`config.mk`:
```
export PLATFORM = ihp-sg13g2
export DESIGN_NAME = parking_gate_ctrl_flat
export DESIGN_NICKNAME = d
export VERILOG_FILES = /design/src/rtl/parking_pkg.sv /design/src/rtl/parking_gate_ctrl_if.sv /design/src/rtl/floor_slot_counter.sv /design/src/rtl/parking_gate_ctrl.sv /design/src/flat_wrapper.sv
export SDC_FILE = /design/constraint.sdc
export NUM_CORES = 1
export LEC_CHECK = 0
export BUFFER_PORTS_ARGS = -buffer_cell sg13g2_buf_2
export CAP_MARGIN = 30
export CORE_AREA = 20 20 122 135
export DETAILED_ROUTE_END_ITERATION = 10
export DIE_AREA = 0 0 142 155
export GPL_TIMING_DRIVEN = 0
export PLACE_DENSITY = 0.74
export SYNTH_ARGS = -nofsm -noshare
export SYNTH_HDL_FRONTEND = slang
export SYNTH_HIERARCHICAL = 1
export SYNTH_SLANG_ARGS = --single-unit
```
`constraint.sdc`:
```
create_clock -name CLK -period 1.26 [get_ports CLK]
set_input_delay 0.252 -clock CLK [delete_from_list [all_inputs] [get_ports CLK]]
set_output_delay 0.252 -clock CLK [all_outputs]
set_load 0.02 [all_outputs]
```
`src/rtl/parking_pkg.sv`:
```
// parking_pkg: state, command, result, mode and counter-select codes shared by the parking gate controller
package parking_pkg;
    typedef logic [2:0] state_t;
    localparam state_t ST_IDLE       = 3'd0;
    localparam state_t ST_EVAL       = 3'd1;
    localparam state_t ST_ADMIN_WAIT = 3'd2;
    localparam state_t ST_ADMIN_EVAL = 3'd3;
    localparam state_t ST_COMMIT     = 3'd4;
    localparam state_t ST_GATE       = 3'd5;
    localparam state_t ST_REPORT     = 3'd6;
    localparam logic [1:0] MODE_ENTER      = 2'd0;
    localparam logic [1:0] MODE_EXIT       = 2'd1;
    localparam logic [1:0] MODE_RESTRICT   = 2'd2;
    localparam logic [1:0] MODE_UNRESTRICT = 2'd3;
    localparam logic [2:0] ACT_NONE       = 3'd0;
    localparam logic [2:0] ACT_ALT        = 3'd1;
    localparam logic [2:0] ACT_CHOSEN     = 3'd2;
    localparam logic [2:0] ACT_EXIT       = 3'd3;
    localparam logic [2:0] ACT_RESTRICT   = 3'd4;
    localparam logic [2:0] ACT_UNRESTRICT = 3'd5;
    localparam logic [2:0] RES_ADMIN_OK   = 3'd0;
    localparam logic [2:0] RES_OK_CHOSEN  = 3'd1;
    localparam logic [2:0] RES_OK_ALT     = 3'd2;
    localparam logic [2:0] RES_OK_EXIT    = 3'd3;
    localparam logic [2:0] RES_FULL       = 3'd4;
    localparam logic [2:0] RES_DENIED     = 3'd5;
    localparam logic [2:0] RES_RESTRICTED = 3'd6;
    localparam logic [2:0] RES_TIMEOUT    = 3'd7;
    localparam logic [1:0] SEL_SPEC  = 2'd0;
    localparam logic [1:0] SEL_NORM0 = 2'd1;
    localparam logic [1:0] SEL_FLR1  = 2'd2;
    localparam logic [1:0] SEL_NONE  = 2'd3;
    typedef struct packed {
        logic [2:0] act;
        logic [1:0] sel;
        logic [2:0] res;
    } decision_t;
    function automatic decision_t decide(input logic [2:0] act, input logic [1:0] sel, input logic [2:0] res);
        return '{act: act, sel: sel, res: res};
    endfunction
endpackage

```
`src/rtl/parking_gate_ctrl_if.sv`:
```
// parking_gate_ctrl_if: gate request, lookup-block status/command and completion signals
interface parking_gate_ctrl_if;
    logic        req;
    logic [27:0] req_id;
    logic [1:0]  req_mode;
    logic        req_flr;
    logic        id_valid, id_special, chosen_flr_full, alternative_flr_full;
    logic        adminId_valid, id_restricted, id_exists, user_in_floor;
    logic [27:0] ID;
    logic [1:0]  MODE;
    logic        chosen_flr;
    logic [2:0]  action_taken;
    logic [2:0]  remain_flr_spec_0, remain_flr_norm_0, remain_flr_1;
    logic        gate_open, busy, done;
    logic [2:0]  result;
    modport master (
        output req, req_id, req_mode, req_flr,
        output id_valid, id_special, chosen_flr_full, alternative_flr_full,
        output adminId_valid, id_restricted, id_exists, user_in_floor,
        input  ID, MODE, chosen_flr, action_taken,
        input  remain_flr_spec_0, remain_flr_norm_0, remain_flr_1,
        input  gate_open, busy, done, result
    );
    modport slave (
        input  req, req_id, req_mode, req_flr,
        input  id_valid, id_special, chosen_flr_full, alternative_flr_full,
        input  adminId_valid, id_restricted, id_exists, user_in_floor,
        output ID, MODE, chosen_flr, action_taken,
        output remain_flr_spec_0, remain_flr_norm_0, remain_flr_1,
        output gate_open, busy, done, result
    );
endinterface

```
`src/rtl/floor_slot_counter.sv`:
```
// floor_slot_counter: free-slot count for one floor, starts full at CAP and saturates at 0 and CAP
module floor_slot_counter #(
    parameter int CAP = 7
) (
    input  logic       CLK,
    input  logic       RST,
    input  logic       dec,
    input  logic       inc,
    output logic [2:0] cnt
);
    always_ff @(posedge CLK) begin
        if (RST) cnt <= 3'(CAP);
        else if (dec && cnt != 3'd0) cnt <= cnt - 3'd1;
        else if (inc && cnt != 3'(CAP)) cnt <= cnt + 3'd1;
    end
endmodule

```
`src/rtl/parking_gate_ctrl.sv`:
```
// parking_gate_ctrl: sequences one gate request through the lookup block, owns the slot counters and gate timer.
// PARKING_ADMIN_TIMEOUT_EN: when defined, an admin request waiting ADMIN_TIMEOUT cycles for its target ends with TIMEOUT.
module parking_gate_ctrl #(
    parameter int SPEC_CAP      = 2,
    parameter int NORM0_CAP     = 5,
    parameter int FLR1_CAP      = 7,
    parameter int GATE_CYCLES   = 8,
    parameter int ADMIN_TIMEOUT = 64
) (
    input logic CLK,
    input logic RST,
    parking_gate_ctrl_if.slave bus
);
    import parking_pkg::*;
`ifdef PARKING_ADMIN_TIMEOUT_EN
    localparam bit TIMEOUT_EN = 1'b1;
`else
    localparam bit TIMEOUT_EN = 1'b0;
`endif
    localparam int GW = $clog2(GATE_CYCLES + 1);
    localparam int TW = $clog2(ADMIN_TIMEOUT + 1);
    state_t state, state_n;
    logic [27:0] id_q;
    logic [1:0] mode_q;
    logic flr_q;
    decision_t dec_q, dec_n;
    logic [GW-1:0] gate_cnt;
    logic [TW-1:0] wait_cnt;
    logic [2:0] spec_rem, norm0_rem, flr1_rem;
    logic is_admin, timed_out, gate_done, commit, take, give;
    assign is_admin  = mode_q == MODE_RESTRICT || mode_q == MODE_UNRESTRICT;
    assign timed_out = TIMEOUT_EN && wait_cnt == TW'(ADMIN_TIMEOUT - 1);
    assign gate_done = gate_cnt == GW'(GATE_CYCLES - 1);
    // Lookup flags are judged straight off the latched ID/MODE/floor in EVAL and ADMIN_EVAL.
    always_comb begin
        dec_n = decide(ACT_NONE, SEL_NONE, RES_DENIED);
        if (state == ST_ADMIN_EVAL)
            dec_n = bus.id_exists ? decide(mode_q == MODE_RESTRICT ? ACT_RESTRICT : ACT_UNRESTRICT, SEL_NONE, RES_ADMIN_OK) : dec_n;
        else if (mode_q == MODE_ENTER) begin
            if (bus.id_special)
                dec_n = spec_rem != 3'd0 ? decide(ACT_CHOSEN, SEL_SPEC, RES_OK_CHOSEN) : decide(ACT_NONE, SEL_NONE, RES_FULL);
            else if (bus.id_valid)
                dec_n = !bus.chosen_flr_full ? decide(ACT_CHOSEN, flr_q ? SEL_FLR1 : SEL_NORM0, RES_OK_CHOSEN)
                      : !bus.alternative_flr_full ? decide(ACT_ALT, flr_q ? SEL_NORM0 : SEL_FLR1, RES_OK_ALT)
                      : decide(ACT_NONE, SEL_NONE, RES_FULL);
            else if (bus.id_restricted)
                dec_n = decide(ACT_NONE, SEL_NONE, RES_RESTRICTED);
        end else if (mode_q == MODE_EXIT && (bus.id_special || bus.id_valid))
            dec_n = decide(ACT_EXIT, bus.id_special ? SEL_SPEC : bus.user_in_floor ? SEL_FLR1 : SEL_NORM0, RES_OK_EXIT);
    end
    always_comb begin
        state_n = ST_IDLE;
        case (state)
            ST_IDLE:       state_n = bus.req ? ST_EVAL : ST_IDLE;
            ST_EVAL:       state_n = is_admin ? (bus.adminId_valid ? ST_ADMIN_WAIT : ST_REPORT)
                                              : (dec_n.act != ACT_NONE ? ST_COMMIT : ST_REPORT);
            ST_ADMIN_WAIT: state_n = bus.req ? ST_ADMIN_EVAL : timed_out ? ST_REPORT : ST_ADMIN_WAIT;
            ST_ADMIN_EVAL: state_n = dec_n.act != ACT_NONE ? ST_COMMIT : ST_REPORT;
            ST_COMMIT:     state_n = dec_q.sel == SEL_NONE ? ST_REPORT : ST_GATE;
            ST_GATE:       state_n = gate_done ? ST_REPORT : ST_GATE;
            default:       state_n = ST_IDLE;
        endcase
    end
    always_ff @(posedge CLK) begin
        if (RST) begin
            state    <= ST_IDLE;
            id_q     <= '0;
            mode_q   <= '0;
            flr_q    <= 1'b0;
            dec_q    <= decide(ACT_NONE, SEL_NONE, RES_ADMIN_OK);
            gate_cnt <= '0;
            wait_cnt <= '0;
        end else begin
            state <= state_n;
            if (state == ST_IDLE && bus.req) begin
                id_q   <= bus.req_id;
                mode_q <= bus.req_mode;
                flr_q  <= bus.req_flr;
            end
            if (state == ST_ADMIN_WAIT && bus.req) id_q <= bus.req_id;
            if (state == ST_EVAL || state == ST_ADMIN_EVAL) dec_q <= dec_n;
            if (state == ST_ADMIN_WAIT && !bus.req && timed_out) dec_q.res <= RES_TIMEOUT;
            gate_cnt <= state == ST_GATE ? gate_cnt + 1'b1 : '0;
            wait_cnt <= state == ST_ADMIN_WAIT ? wait_cnt + 1'b1 : '0;
        end
    end
    // Counters move on the edge that closes COMMIT; admin grants select no counter.
    assign commit = state == ST_COMMIT;
    assign take   = commit && dec_q.act != ACT_EXIT;
    assign give   = commit && dec_q.act == ACT_EXIT;
    floor_slot_counter #(.CAP(SPEC_CAP)) u_spec (
        .CLK(CLK), .RST(RST),
        .dec(take && dec_q.sel == SEL_SPEC), .inc(give && dec_q.sel == SEL_SPEC), .cnt(spec_rem)
    );
    floor_slot_counter #(.CAP(NORM0_CAP)) u_norm0 (
        .CLK(CLK), .RST(RST),
        .dec(take && dec_q.sel == SEL_NORM0), .inc(give && dec_q.sel == SEL_NORM0), .cnt(norm0_rem)
    );
    floor_slot_counter #(.CAP(FLR1_CAP)) u_flr1 (
        .CLK(CLK), .RST(RST),
        .dec(take && dec_q.sel == SEL_FLR1), .inc(give && dec_q.sel == SEL_FLR1), .cnt(flr1_rem)
    );
    assign bus.ID                = id_q;
    assign bus.MODE              = mode_q;
    assign bus.chosen_flr        = flr_q;
    assign bus.action_taken      = commit ? dec_q.act : ACT_NONE;
    assign bus.remain_flr_spec_0 = spec_rem;
    assign bus.remain_flr_norm_0 = norm0_rem;
    assign bus.remain_flr_1      = flr1_rem;
    assign bus.gate_open         = state == ST_GATE;
    assign bus.busy              = state != ST_IDLE;
    assign bus.done              = state == ST_REPORT;
    assign bus.result            = dec_q.res;
endmodule
```
`src/flat_wrapper.sv`:
```
// flat-port wrapper written by rule: the top's interface ports become plain ports
module parking_gate_ctrl_flat import parking_pkg::*;
#(
    parameter int SPEC_CAP      = 2,
    parameter int NORM0_CAP     = 5,
    parameter int FLR1_CAP      = 7,
    parameter int GATE_CYCLES   = 8,
    parameter int ADMIN_TIMEOUT = 64
)
  (CLK, RST, bus_req, bus_req_id, bus_req_mode, bus_req_flr, bus_id_valid, bus_id_special, bus_chosen_flr_full, bus_alternative_flr_full, bus_adminId_valid, bus_id_restricted, bus_id_exists, bus_user_in_floor, bus_ID, bus_MODE, bus_chosen_flr, bus_action_taken, bus_remain_flr_spec_0, bus_remain_flr_norm_0, bus_remain_flr_1, bus_gate_open, bus_busy, bus_done, bus_result);
  parking_gate_ctrl_if bus_i ();
  input logic CLK;
  input logic RST;
  input wire logic [$bits(bus_i.req)-1:0] bus_req;
  input wire logic [$bits(bus_i.req_id)-1:0] bus_req_id;
  input wire logic [$bits(bus_i.req_mode)-1:0] bus_req_mode;
  input wire logic [$bits(bus_i.req_flr)-1:0] bus_req_flr;
  input wire logic [$bits(bus_i.id_valid)-1:0] bus_id_valid;
  input wire logic [$bits(bus_i.id_special)-1:0] bus_id_special;
  input wire logic [$bits(bus_i.chosen_flr_full)-1:0] bus_chosen_flr_full;
  input wire logic [$bits(bus_i.alternative_flr_full)-1:0] bus_alternative_flr_full;
  input wire logic [$bits(bus_i.adminId_valid)-1:0] bus_adminId_valid;
  input wire logic [$bits(bus_i.id_restricted)-1:0] bus_id_restricted;
  input wire logic [$bits(bus_i.id_exists)-1:0] bus_id_exists;
  input wire logic [$bits(bus_i.user_in_floor)-1:0] bus_user_in_floor;
  output wire logic [$bits(bus_i.ID)-1:0] bus_ID;
  output wire logic [$bits(bus_i.MODE)-1:0] bus_MODE;
  output wire logic [$bits(bus_i.chosen_flr)-1:0] bus_chosen_flr;
  output wire logic [$bits(bus_i.action_taken)-1:0] bus_action_taken;
  output wire logic [$bits(bus_i.remain_flr_spec_0)-1:0] bus_remain_flr_spec_0;
  output wire logic [$bits(bus_i.remain_flr_norm_0)-1:0] bus_remain_flr_norm_0;
  output wire logic [$bits(bus_i.remain_flr_1)-1:0] bus_remain_flr_1;
  output wire logic [$bits(bus_i.gate_open)-1:0] bus_gate_open;
  output wire logic [$bits(bus_i.busy)-1:0] bus_busy;
  output wire logic [$bits(bus_i.done)-1:0] bus_done;
  output wire logic [$bits(bus_i.result)-1:0] bus_result;
  assign bus_i.req = bus_req;
  assign bus_i.req_id = bus_req_id;
  assign bus_i.req_mode = bus_req_mode;
  assign bus_i.req_flr = bus_req_flr;
  assign bus_i.id_valid = bus_id_valid;
  assign bus_i.id_special = bus_id_special;
  assign bus_i.chosen_flr_full = bus_chosen_flr_full;
  assign bus_i.alternative_flr_full = bus_alternative_flr_full;
  assign bus_i.adminId_valid = bus_adminId_valid;
  assign bus_i.id_restricted = bus_id_restricted;
  assign bus_i.id_exists = bus_id_exists;
  assign bus_i.user_in_floor = bus_user_in_floor;
  assign bus_ID = bus_i.ID;
  assign bus_MODE = bus_i.MODE;
  assign bus_chosen_flr = bus_i.chosen_flr;
  assign bus_action_taken = bus_i.action_taken;
  assign bus_remain_flr_spec_0 = bus_i.remain_flr_spec_0;
  assign bus_remain_flr_norm_0 = bus_i.remain_flr_norm_0;
  assign bus_remain_flr_1 = bus_i.remain_flr_1;
  assign bus_gate_open = bus_i.gate_open;
  assign bus_busy = bus_i.busy;
  assign bus_done = bus_i.done;
  assign bus_result = bus_i.result;
  parking_gate_ctrl #(.SPEC_CAP(SPEC_CAP), .NORM0_CAP(NORM0_CAP), .FLR1_CAP(FLR1_CAP), .GATE_CYCLES(GATE_CYCLES), .ADMIN_TIMEOUT(ADMIN_TIMEOUT)) u_core (.CLK(CLK), .RST(RST), .bus(bus_i));
endmodule
```
==> results summary, run 1 <==
The total Metal3 wirelength after detailed routing came out at ~4.8 mm. The power consumption came out at between 3 and 4 mW. The final non-filler cell area is 7114 um^2. The initial utilization of the core area, before any placement, comes to ~48%.

The tightest min-delay check is of the in -> reg type. The average wire per cell in the routed design is about 22 um. The ratio of final minimum period to clock period came out at around 99%. Along the worst path, the maximum fanout reaches 5. The count of fill cells added during filler insertion is 572. Across the VDD grid, the largest voltage drop is 9.726 mV. The number of well taps is 0. In this run the most critical hold path is launched from bus_req_id[6]. The top-level port count came out at 91.

The power density over the cells is roughly 530 nW/um^2. After synthesis, the most frequently instantiated cells are sg13g2_nand2_1 (59), sg13g2_dfrbpq_1 (55), sg13g2_a21oi_1 (42). Summed over its instances, the top area cell type makes up about half of the synthesized netlist area.

Setup repair after global routing could not meet its margin everywhere. The most area-hungry cell type in the Yosys netlist is sg13g2_dfrbpq_1. The portion of netlist area occupied by mux cells is between 2 and 2.5%. The initial antenna violation count is 0. The count of cell types in the netlist came out at 37. The quantity of I/O buffers inserted on ports is 90. The largest net degree at the start of global routing is 9. The number of nets at the end of the flow came out at roughly 560. For the pin with the worst max-slew slack, the measured transition is about 250 ps. The latest clock arrival within the worst-skew pair is 230 ps. The sort of element at the end of the critical path is a flip-flop. The layout overhead on the synthesized area came out at 32.47%.

The worst setup slack for register-to-register paths is approximately 11 ps. The data arrival time of the critical path is between 1000 and 1500 ps. The placer's final routability congestion estimate is 0.5702. The H-tree was split into 3 levels. The reported max-cap violation count is 0. The Metal2 layer wirelength in the final routing came out at 6.446 mm. The total CTS buffers is 9. The total routing usage reported by global routing is roughly 7.2%. The DRC violation count after routing is 0. The repair_antennas step left the layout with diodes totalling 0. The via count of the first global-routing pass came out at ~2700. After synthesis, the largest family of logic cells by area is simple AND/OR/NAND/NOR gates.

The cell count after synthesis is 333. The count of yosys warnings during synthesis is 7. Among all flip-flop cells after synthesis, the most frequent one is sg13g2_dfrbpq_1. The final standard cell utilization of the core is a little under two thirds. The number of clock sinks came out at between 50 and 60. The clock period could shrink to 1249 ps.

The category of the most critical setup path is reg -> reg. Timing would allow up to roughly 0.80 GHz. The data required time of the critical path is between 1000 and 1500 ps. The signal on the critical path passes through nand3b_1, nand2_2, nor3_2, buf_1, nor2b_2, a21oi_1, mux2_1, o21ai_1. In the detailed route, the total length drawn on Metal4 is 286 um. The wire length of the first global-routing pass came out at between 15 and 20 mm. The per-cell via count in the routed design is between 5 and 6. The number of cells on the worst reg-to-reg path is 8. The maximum single-stage delay on the critical path is 240 ps. In this run the cell area of the synthesized design comes to ~5400 um^2. Across all hold checks on the routed design, the worst slack comes to between 150 and 200 ps. The most numerous cell in the Yosys netlist is sg13g2_nand2_1.

The post-synthesis sequential area ratio is between 50% and 60%. The max-slew violation count is 0. The detailed-route via count came out at roughly 2800.

The flow ran to the end, and the final reports show no timing, DRC or antenna violations. The worst pin sits at a relative slew slack of ~90%. The die span in x is ~140 um. The region available for standard cell placement spans ~11000 um^2. STA classifies the critical path startpoint as a flip-flop. TritonCTS built the clock tree. Measured along the y axis, the die boundary spans about 160 um. The startpoint of the lowest-slack register-to-register path is u_core/dec_q[6]$_SDFFE_PP0P_. The final count of hold timing violations is 0. In this run the core area contains 29 standard-cell rows.

On the final layout, the worst clock skew is 7.714 ps. After routing, the total negative slack on setup checks comes to 0 ps. The number of buffers between clock root and the deepest sink is 2. In this run the critical register-to-register path is captured at u_core/u_flr1/cnt[1]$_SDFFE_PP1P_.

Of the total synthesized cell area, the portion taken by AND, OR, NAND and NOR gates is between 20% and 30%. The capturing instance or port of the critical path is u_core/u_flr1/cnt[1]$_SDFFE_PP1P_. Sorting the synthesized cells by area gives the leading types as sg13g2_dfrbpq_1 (50%), sg13g2_nand2_1 (8.0%), sg13g2_a21oi_1 (7.1%). Setup violations remaining at the end of the flow were counted as 0. The cell at the root of the clock tree is sg13g2_buf_4. The per-instance average area after synthesis came out at between 15 and 20 um^2. For this design, the slowest cell found on the critical path is sg13g2_nand3b_1.

Before antenna repair, the detailed router went through 4 iterations. The half-perimeter wire length after placement came out at around 9.2 mm. The total of flip-flops plus latches after synthesis came out at 55. The count of routing violations after the opening detailed-route iteration is 162.

The total routed wirelength is roughly 11 mm. The share of the synthesized area in compound gates (AO/OA/AOI/OAI) came out at between 10% and 20%. The fraction of final layout cells with drive strength greater than 1 is a little under a third. The leakage power summed over all cells came out at between 200 and 300 nW.

The number of antenna-violating nets in the routed design came out at 0. The instance area at placement came out at around 6700 um^2. The max-fanout violation count came out at 0. The most critical setup path has its startpoint at u_core/dec_q[6]$_SDFFE_PP0P_. The post-synthesis share of cell area spent on xor and xnor gates is approximately 1.1%. The die area came out at ~22000 um^2. The clock-pin slew on the worst setup and hold paths came out at approximately 50 ps. The remaining global-route overflow is 0.
-- layout by cell type (no fill, tap or decap), drive strengths merged, types with 3 or more instances in the layout --
master  synthesis  routed
a21o            6       6
a21oi          52      52
a221oi          5       5
a22oi           4       4
and2            6       6
buf            15     150
dfrbpq         55      55
inv            11      12
mux2            6       6
nand2          71      71
nand2b         14      14
nand3           7       7
nand3b          4       4
nor2           20      20
nor2b          12      12
nor3           11      11
nor4            6       6
o21ai          12      12
or2             5       5
tiehi           4      55
xnor2           3       3
-- per-layer routing --
layer / GRT usage, % / share of wire [%] / vias to the layer above
Metal2: 18.52 / 56 / 1221
Metal3: 11.14 / 41 / 63
Metal5: 0 / 0 / -
Metal1: - / - / 1491
Metal4: 0 / 2.5 / 0
-- final cells by class --
cell class              instances  area (um^2)  area share [%]
plain buffers                  15        185.1           2.601
clock buffers                   9        130.6           1.836
clock inverters                 1        5.443         0.07651
inverters                      11        61.69          0.8671
multi-input cells             248         2484           34.91
flip-flops and latches         55         2700           37.95
tie cells                      55        399.2           5.611
repair buffers                126         1149           16.14
-- stage by stage --
| step | setup WS (ps) | instances |
|---|---|---|
| final | 11.09 | 520 |
| after global routing | -75.39 | 520 |
| after CTS | 3.787 | 514 |
| after detailed placement | -217.6 | 491 |
| after global placement | -198.8 | 474 |
| after floorplan | -35.27 | 384 |
-- state kept, by name (all words and copies together), names as in the netlist --
register,count
u_core/state,3
u_core/dec_q,5
u_core/u_spec/cnt,3
u_core/bus.MODE,2
u_core/u_norm0/cnt,3
u_core/u_flr1/cnt,3
u_core/bus.ID,28
u_core/gate_cnt,4
u_core/bus.chosen_flr,1
u_core/bus.result,3
-- worst max-delay path, delay by kind of cell (launching register included) --
family	cells	cell delay, ps
AOI/OAI and AO/OA	2	170
buffers and inverters	1	90
and+or+nand+nor	4	510
DFF	1	210
muxes	1	130
-- worst min-delay path by stage --
stage,slack (ps),to,cells past startpoint
6_report,180,u_core/bus.ID[6]$_SDFFE_PP0P_,3
5_1_grt,160,u_core/bus.ID[25]$_SDFFE_PP0P_,3
4_1_cts,170,u_core/bus.ID[6]$_SDFFE_PP0P_,3
3_5_place_dp,280,u_core/gate_cnt[0]$_SDFF_PP0_,1
3_3_place_gp,280,u_core/gate_cnt[0]$_SDFF_PP0_,1
2_1_floorplan,260,u_core/gate_cnt[0]$_SDFF_PP0_,1
-- report_power, final --
group / switching (mW) / total (mW) / internal, mW
Combinational: 0.346 / 0.608 / 0.261
Sequential: 0.0537 / 2.52 / 2.46
Clock: 0.364 / 0.630 / 0.266
-- cells by family after synthesis --
| group | count (synthesis) |
|---|---|
| flip-flops | 55 |
| buffers and inverters | 26 |
| multiplexers | 6 |
| AND/OR/NAND/NOR | 159 |
| other | 4 |
| XOR/XNOR | 4 |
| AO/OA/AOI/OAI | 79 |
-- what timing repair did --
action                                  in CTS  in global routing
setup buffers                               13                  6
endpoints found under the hold margin        0                  0
resized for setup                           10                 16
hold buffers                                 0                  0
endpoints found under the setup margin      21                 20
pin swaps                                    6                  6
No activity file was read; power rests on OpenSTA's default activity.
==> inputs of run 2 (changes only) <==
--- a/config.mk
+++ b/config.mk
@@ -11,8 +11,7 @@
 export DETAILED_ROUTE_END_ITERATION = 10
 export DIE_AREA = 0 0 142 155
 export GPL_TIMING_DRIVEN = 0
-export PLACE_DENSITY = 0.74
+export PLACE_DENSITY = 0.73
 export SYNTH_ARGS = -nofsm -noshare
 export SYNTH_HDL_FRONTEND = slang
-export SYNTH_HIERARCHICAL = 1
 export SYNTH_SLANG_ARGS = --single-unit
==> constraint.sdc (replaced) <==
create_clock -name CLK -period 1.26 [get_ports CLK]
set_input_delay 0.126 -clock CLK [delete_from_list [all_inputs] [get_ports CLK]]
set_output_delay 0.126 -clock CLK [all_outputs]
set_load 0.02 [all_outputs]
==> results summary, run 2 <==
Run status: completed (unchanged). The final antenna diode count is 0 (unchanged). The top fanout value on the critical path is 4 (was 5). The data required time of the critical path is 1370 ps (was 1360 ps). The number of nets at the end of the flow came out at 579 (was 563). The number of antenna-violating nets in the routed design is 0 (unchanged). The instance area at placement came out at 6633 um^2 (was 6717 um^2). The max-fanout violation count is 0 (unchanged).

The quantity of I/O buffers inserted on ports came out at 90 (unchanged). The half-perimeter wire length after placement is 9.548 mm (was 9.157 mm). The hold slack is 53.35 ps (was 183.8 ps). The capture endpoint of the worst hold path is u_core.bus.ID[3]$_SDFFE_PP0P_ (was u_core/bus.ID[6]$_SDFFE_PP0P_). The leakage power summed over all cells is 289.3 nW (was 294.5 nW). The flip-flop count of the largest register after layout came out at 28 (unchanged).

The latest clock arrival within the worst-skew pair was 240 ps (was 230 ps). The final count of hold timing violations was 0 (unchanged). The per-cell via count in the routed design came out at 5.317 (was 5.337).

The starting density of the core came out at 47.46% (was 48.15%). The maximum single-stage delay on the critical path came out at 190 ps (was 240 ps). The die span in x came out at 142 um (unchanged). The slew at the pin with the worst max-slew slack is 277.3 ps (was 249.5 ps).

The category of the most critical setup path is reg -> reg (unchanged). The most used flip-flop cell after synthesis is sg13g2_dfrbpq_1 (unchanged). The number of clock sinks is 55 (unchanged). The largest net degree at the start of global routing is 9 (unchanged). The final worst clock skew was 5.735 ps (was 7.714 ps). The chip height is 155 um (unchanged). The total negative setup slack came out at 0 ps (unchanged).

The fraction of post-synthesis cell area in the top cell type by area is 50.89% (was 50.17%). The cell count after synthesis came out at 349 (was 333). The DRC violation count after routing came to 0 (unchanged). The total routed wirelength is 11.80 mm (was 11.49 mm). The sort of element at the end of the critical path is a flip-flop (unchanged).

The cell depth of the worst min-delay path is 3 (unchanged). The synthesized cell area is 5294 um^2 (was 5371 um^2). The maximum clock frequency is 0.8217 GHz (was 0.8007 GHz). The startpoint of the lowest-slack register-to-register path is u_core.state[1]$_SDFF_PP0_ (was u_core/dec_q[6]$_SDFFE_PP0P_).

The die area is 22010 um^2 (unchanged). The number of cells on the worst reg-to-reg path is 9 (was 8). The total of flip-flops plus latches after synthesis is 55 (unchanged). The detailed-route via count came out at 2850 (was 2775).

The master of the slowest instance on the critical path is sg13g2_dfrbpq_1 (was sg13g2_nand3b_1). The ratio of final minimum period to clock period came to 96.59% (was 99.12%). The final critical delay including setup and external delays is 1217 ps (was 1249 ps). Cells taking the most area after synthesis: sg13g2_dfrbpq_1 (51%), sg13g2_nand2_1 (11%), sg13g2_a21oi_1 (8.4%) (was sg13g2_dfrbpq_1 (50%), sg13g2_nand2_1 (8.0%), sg13g2_a21oi_1 (7.1%)). The per-instance average area after synthesis came out at 15.17 um^2 (was 16.13 um^2). The initial antenna violation count came out at 0 (unchanged). The count of yosys warnings during synthesis is 1 (was 7). The launch point of the worst hold path is bus_req_id[3] (was bus_req_id[6]). The post-synthesis sequential area ratio is 50.89% (was 50.17%). The number of buffers between clock root and the deepest sink is 2 (unchanged). The data arrival time of the critical path is 1330 ps (was 1350 ps). The remaining global-route overflow came out at 0 (unchanged).

The fraction of final layout cells with drive strength greater than 1 is 22.95% (was 31.92%). The classification of the worst-slack hold path is in -> reg (unchanged). The number of optimization iterations in the first detailed-route pass came to 4 (unchanged).

The most area-hungry cell type in the Yosys netlist is sg13g2_dfrbpq_1 (unchanged). The final standard cell utilization of the core came to 63.06% (was 63.78%). Cell types with the highest counts after synthesis: sg13g2_nand2_1 (79), sg13g2_dfrbpq_1 (55), sg13g2_a21oi_1 (49) (was sg13g2_nand2_1 (59), sg13g2_dfrbpq_1 (55), sg13g2_a21oi_1 (42)). The layout overhead on the synthesized area was 32.87% (was 32.47%).

The worst setup slack for register-to-register paths is 40 ps (was 10 ps). The placer's final routability congestion estimate is 0.5602 (was 0.5702). The worst setup slack after placement came to -251.7 ps (was -217.6 ps). The most numerous cell in the Yosys netlist is sg13g2_nand2_1 (unchanged).

The critical path launch point type is a flip-flop (unchanged). The clock-pin slew on the worst setup and hold paths is 50 ps (about the same). The cell at the root of the clock tree is sg13g2_buf_4 (unchanged). The via count of the first global-routing pass came out at 2843 (was 2690). Crit path cell chain: buf_8, nand2b_2, buf_2, buf_2, nor4_2, buf_1, o21ai_1, nand2b_1, o21ai_1 (was nand3b_1, nand2_2, nor3_2, buf_1, nor2b_2, a21oi_1, mux2_1, o21ai_1). The reported max-cap violation count came out at 0 (unchanged).

The commonest non-fill, non-tap cell in the layout was sg13g2_buf_2 (unchanged). The power density over the cells is 544.0 nW/um^2 (was 528.0 nW/um^2). The instance count after placement with tap cells included was 511 (was 491). The number of buffers added to fix hold violations after cts came out at 0 (unchanged). The count of standard-cell rows is 29 (unchanged). The level count of the clock H-tree is 3 (unchanged). The TritonCTS clock tree is built (unchanged). The worst slew margin relative to its limit came out at 88.94% (was 90.05%). The final non-filler cell area is 7034 um^2 (was 7114 um^2). Commonest non-fill, non-tap cells in the layout: sg13g2_buf_2 (97), sg13g2_nand2_1 (79), sg13g2_tiehi (55) (was sg13g2_buf_2 (98), sg13g2_nand2_1 (59), sg13g2_tiehi (55)). The endpoint of the worst-slack reg-to-reg timing path is u_core.u_flr1.cnt[1]$_SDFFE_PP1P_ (was u_core/u_flr1/cnt[1]$_SDFFE_PP1P_). The worst ir drop on vdd is 13.24 mV (was 9.726 mV). The top-level port count came out at 91 (unchanged).

The wire length of the first global-routing pass came out at 18.35 mm (was 17.70 mm). The power consumption is 3.827 mW (was 3.756 mW). The max-slew violation count was 0 (unchanged).

The total of endpoints with negative setup slack in the final report came to 0 (unchanged). The average wire per cell in the routed design came out at 22.01 um (was 22.09 um). Setup repair after global routing missed its margin: true (unchanged). The slack of the critical path is 43.01 ps (was 11.09 ps). The total routing usage reported by global routing came to 7.495% (was 7.209%). The non-filler instance count after layout is 536 (was 520). The count of cell types in the netlist was 31 (was 37). The core footprint was 11150 um^2 (unchanged). The number of well taps came to 0 (unchanged). The count of routing violations after the opening detailed-route iteration came out at 204 (was 162).

The total CTS buffers is 9 (unchanged).
## run 2: cell types whose count changed after synthesis, sizes merged, moves of 4 or more
| cell | delta |
|---|---|
| nand2 | +8 |
| and2 | +4 |
| nor2b | -9 |
| nand4 | +5 |
| o21ai | +12 |
| buf | +6 |
| nand3 | +5 |
| nor2 | +5 |
## run 2: kinds of logic (layout without fill, tap and decap cells)
group           after synthesis  after routing  share of synthesized area (%)
flops                        55             55                          50.89
compound gates               85             85                          15.42
mux                           5              5                          1.714
other cells                   1             55                         0.1371
xor+xnor                      3              3                         0.8225
buf+inv                      33            166                          4.627
simple gates                167            167                          26.39
## run 2: worst max-delay path, delay by kind of cell, from the launching register on
family / cells / cell delay [ps]
AND/OR/NAND/NOR: 3 / 400
buffers and inverters: 4 / 360
flip-flops: 1 / 190
AO/OA/AOI/OAI: 2 / 140
## run 2: timing repair
| action | CTS | global route |
|---|---|---|
| setup endpoints to repair | 34 | 33 |
| gates resized for setup | 15 | 13 |
| setup buffers | 7 | 9 |
| pin swaps | 2 | 8 |
| hold endpoints to repair | 0 | 0 |
## run 2: metal layers
layer   up-vias  routed length (um)  global-route usage (%)
Metal1     1547                   -                       -
Metal2     1235                6449                   19.43
Metal3       68                4961                   11.37
Metal4        0                 386                  0.1056
Metal5        -                   0                       0
## run 2: worst max-delay path by stage
stage                                     from                                 end  slack, ps  depth (start not counted)
global route        u_core.state[1]$_SDFF_PP0_   u_core.u_flr1.cnt[1]$_SDFFE_PP1P_        -60                          8
global placement    u_core.state[1]$_SDFF_PP0_  u_core.u_norm0.cnt[2]$_SDFFE_PP1P_         50                          6
finish              u_core.state[1]$_SDFF_PP0_   u_core.u_flr1.cnt[1]$_SDFFE_PP1P_         40                          9
floorplan           u_core.state[0]$_SDFF_PP0_       u_core.gate_cnt[0]$_SDFF_PP0_        140                          5
detailed placement  u_core.state[0]$_SDFF_PP0_      u_core.bus.ID[20]$_SDFFE_PP0P_       -250                         10
CTS                 u_core.state[0]$_SDFF_PP0_      u_core.bus.ID[20]$_SDFFE_PP0P_          1                         10
## run 2: area by class of cell
type / count / area [um^2]
plain buffers: 20 / 212.3
inverters: 12 / 65.32
clock buffers: 9 / 130.6
clock inverters: 1 / 5.443
tie cells: 55 / 399.2
fillers: 618 / 4121
multi-input cells: 260 / 2362
flip-flops and latches: 55 / 2696
repair buffers: 124 / 1163
## run 2: power by group
part	internal (mW)	total (mW)	switching, mW
logic	0.303	0.677	0.374
clock network	0.266	0.628	0.362
registers	2.47	2.52	0.0488
total	3.04	3.83	0.785
==> inputs of run 3 (changes only) <==
--- a/config.mk
+++ b/config.mk
@@ -7,11 +7,11 @@
 export LEC_CHECK = 0
 export BUFFER_PORTS_ARGS = -buffer_cell sg13g2_buf_2
 export CAP_MARGIN = 30
-export CORE_AREA = 20 20 122 135
+export CORE_AREA = 20 20 115 142
 export DETAILED_ROUTE_END_ITERATION = 10
-export DIE_AREA = 0 0 142 155
+export DIE_AREA = 0 0 135 162
 export GPL_TIMING_DRIVEN = 0
-export PLACE_DENSITY = 0.73
+export PLACE_DENSITY_LB_ADDON = 0.3
 export SYNTH_ARGS = -nofsm -noshare
 export SYNTH_HDL_FRONTEND = slang
 export SYNTH_SLANG_ARGS = --single-unit
==> results summary, run 3 (same netlist as run 2, synthesis figures left out) <==
The clock-pin slew on the worst setup and hold paths is 50 ps (about the same). The final antenna diode count came out at 0 (unchanged). The number of antenna-violating nets in the routed design came out at 0 (unchanged). The TritonCTS clock tree was built (unchanged). The number of buffers added to fix hold violations after cts came out at 0 (unchanged). The detailed-route via count was 2896 (was 2850). The average wire per cell in the routed design came to 23.35 um (was 22.01 um). The number of clock sinks is 55 (unchanged).

The total of endpoints with negative setup slack in the final report is 0 (unchanged). The placer's final routability congestion estimate came out at 0.5494 (was 0.5602). The DRC violation count after routing came out at 0 (unchanged). The chip height is 162 um (was 155 um).

The instance area at placement is 6633 um^2 (unchanged). The quantity of I/O buffers inserted on ports is 90 (unchanged). The data required time of the critical path was 1360 ps (was 1370 ps). The initial antenna violation count is 0 (unchanged).

The top fanout value on the critical path is 4 (unchanged). The category of the most critical setup path is reg -> reg (unchanged). The number of nets at the end of the flow was 579 (unchanged). The final standard cell utilization of the core came out at 63.40% (was 63.06%). The worst slew margin relative to its limit came out at 90.28% (was 88.94%).

The number of well taps is 0 (unchanged). The total CTS buffers came out at 9 (unchanged). The count of standard-cell rows came out at 31 (was 29). The non-filler instance count after layout came out at 536 (unchanged). The ratio of final minimum period to clock period is 97.24% (was 96.59%).

The top-level port count came out at 91 (unchanged). The level count of the clock H-tree came out at 3 (unchanged). The number of optimization iterations in the first detailed-route pass came out at 4 (unchanged).

The flip-flop count of the largest register after layout is 28 (unchanged). The classification of the worst-slack hold path is in -> reg (unchanged). Commonest non-fill, non-tap cells in the layout: sg13g2_buf_2 (94), sg13g2_nand2_1 (77), sg13g2_tiehi (55) (was sg13g2_buf_2 (97), sg13g2_nand2_1 (79), sg13g2_tiehi (55)). The starting density of the core was 47.78% (was 47.46%). The power consumption is 3.848 mW (was 3.827 mW). The die area came out at 21870 um^2 (was 22010 um^2). The worst ir drop on vdd was 9.206 mV (was 13.24 mV). The wire length of the first global-routing pass came out at 18.83 mm (was 18.35 mm). The data arrival time of the critical path was 1320 ps (was 1330 ps).

The instance count after placement with tap cells included is 511 (unchanged). The final worst clock skew came out at 4.942 ps (was 5.735 ps). The largest net degree at the start of global routing is 9 (unchanged).

The core footprint was 11080 um^2 (was 11150 um^2). Run status: completed (unchanged). The die span in x is 135 um (was 142 um). Setup repair after global routing missed its margin: true (unchanged). The total routing usage reported by global routing was 7.798% (was 7.495%). The critical path launch point type is a flip-flop (unchanged). The slack of the critical path came out at 34.84 ps (was 43.01 ps). The hold slack is 57.62 ps (was 53.35 ps).

The max-slew violation count came out at 0 (unchanged). The per-cell via count in the routed design was 5.403 (was 5.317). The sort of element at the end of the critical path was a flip-flop (unchanged). The latest clock arrival within the worst-skew pair is 230 ps (was 240 ps). The reported max-cap violation count is 0 (unchanged). The final count of hold timing violations is 0 (unchanged). The commonest non-fill, non-tap cell in the layout was sg13g2_buf_2 (unchanged). The count of fill cells added during filler insertion is 591 (was 618). The worst setup slack after placement is -299.9 ps (was -251.7 ps). The final critical delay including setup and external delays is 1225 ps (was 1217 ps). The layout overhead on the synthesized area is 32.69% (was 32.87%). The total negative setup slack came out at 0 ps (unchanged). The number of buffers between clock root and the deepest sink is 2 (unchanged). The half-perimeter wire length after placement came out at 9.861 mm (was 9.548 mm). The final non-filler cell area came to 7025 um^2 (was 7034 um^2). The count of routing violations after the opening detailed-route iteration came to 136 (was 204). The leakage power summed over all cells came out at 288.6 nW (was 289.3 nW).

The max-fanout violation count is 0 (unchanged). The fraction of final layout cells with drive strength greater than 1 came out at 23.13% (was 22.95%). The remaining global-route overflow is 0 (unchanged). The total routed wirelength came out at 12.52 mm (was 11.80 mm).

The via count of the first global-routing pass is 2835 (was 2843). The cell at the root of the clock tree was sg13g2_buf_4 (unchanged). The maximum clock frequency is 0.8162 GHz (was 0.8217 GHz).

The power density over the cells is 547.7 nW/um^2 (was 544.0 nW/um^2). The slew at the pin with the worst max-slew slack is 243.8 ps (was 277.3 ps).
## run 3: changes by cell type in the layout (fill, tap and decap cells not counted)
| cell | delta |
|---|---|
| sg13g2_nand2_2 | +2 |
| sg13g2_dfrbpq_1 | -1 |
| sg13g2_dfrbpq_2 | +1 |
| sg13g2_buf_1 | +3 |
| sg13g2_buf_4 | +2 |
| sg13g2_buf_8 | -2 |
| sg13g2_a21oi_1 | -1 |
| sg13g2_buf_2 | -3 |
| sg13g2_nand2_1 | -2 |
| sg13g2_a21oi_2 | +1 |
## run 3: critical path, cell delays in order (launching register included)
cell             delay (ps)
sg13g2_dfrbpq_2         220
sg13g2_buf_8             80
sg13g2_nand2b_2          70
sg13g2_buf_1             80
sg13g2_buf_1             60
sg13g2_buf_1             60
sg13g2_buf_1             60
sg13g2_buf_1             70
sg13g2_buf_1             60
sg13g2_o21ai_1           90
sg13g2_a221oi_1         100
sg13g2_o21ai_1          130
## run 3: path summary, 6_finish.rpt
path | from | to | slack (ps) | cells past startpoint
worst min-delay path | bus_req_id[25] | u_core.bus.ID[25]$_SDFFE_PP0P_ | 60 | 3
worst min register to register | u_core.gate_cnt[0]$_SDFF_PP0_ | u_core.gate_cnt[0]$_SDFF_PP0_ | 290 | 1
worst max-delay path | u_core.state[2]$_SDFF_PP0_ | u_core.state[1]$_SDFF_PP0_ | 30 | 11
worst max register to register | u_core.state[2]$_SDFF_PP0_ | u_core.state[1]$_SDFF_PP0_ | 30 | 11
## run 3: area by class of cell
cell class | instances | area [um^2] | share of cell area [%]
flip-flops and latches | 55 | 2698 | 38.40
multi-input cells | 260 | 2375 | 33.81
repair buffers | 126 | 1185 | 16.86
tie cells | 55 | 399.2 | 5.682
plain buffers | 18 | 166.9 | 2.376
clock buffers | 9 | 130.6 | 1.860
inverters | 12 | 65.32 | 0.9298
clock inverters | 1 | 5.443 | 0.07748
## run 3: routing by layer
layer / wire length, um / track usage, % / up-vias
Metal5: 17 / 0 / -
Metal4: 497 / 0.2134 / 4
Metal3: 5143 / 11.60 / 77
Metal2: 6858 / 20.38 / 1269
Metal1: - / - / 1546
## run 3: where the power goes
| part | internal (mW) | switching (mW) |
|---|---|---|
| Clock | 0.267 | 0.379 |
| Combinational | 0.288 | 0.386 |
| Sequential | 2.47 | 0.0553 |
## run 3: repair_timing
item,in CTS,in global routing
endpoints found under the setup margin,38,27
gates resized for setup,16,12
setup buffers,9,9
pin swaps,5,7
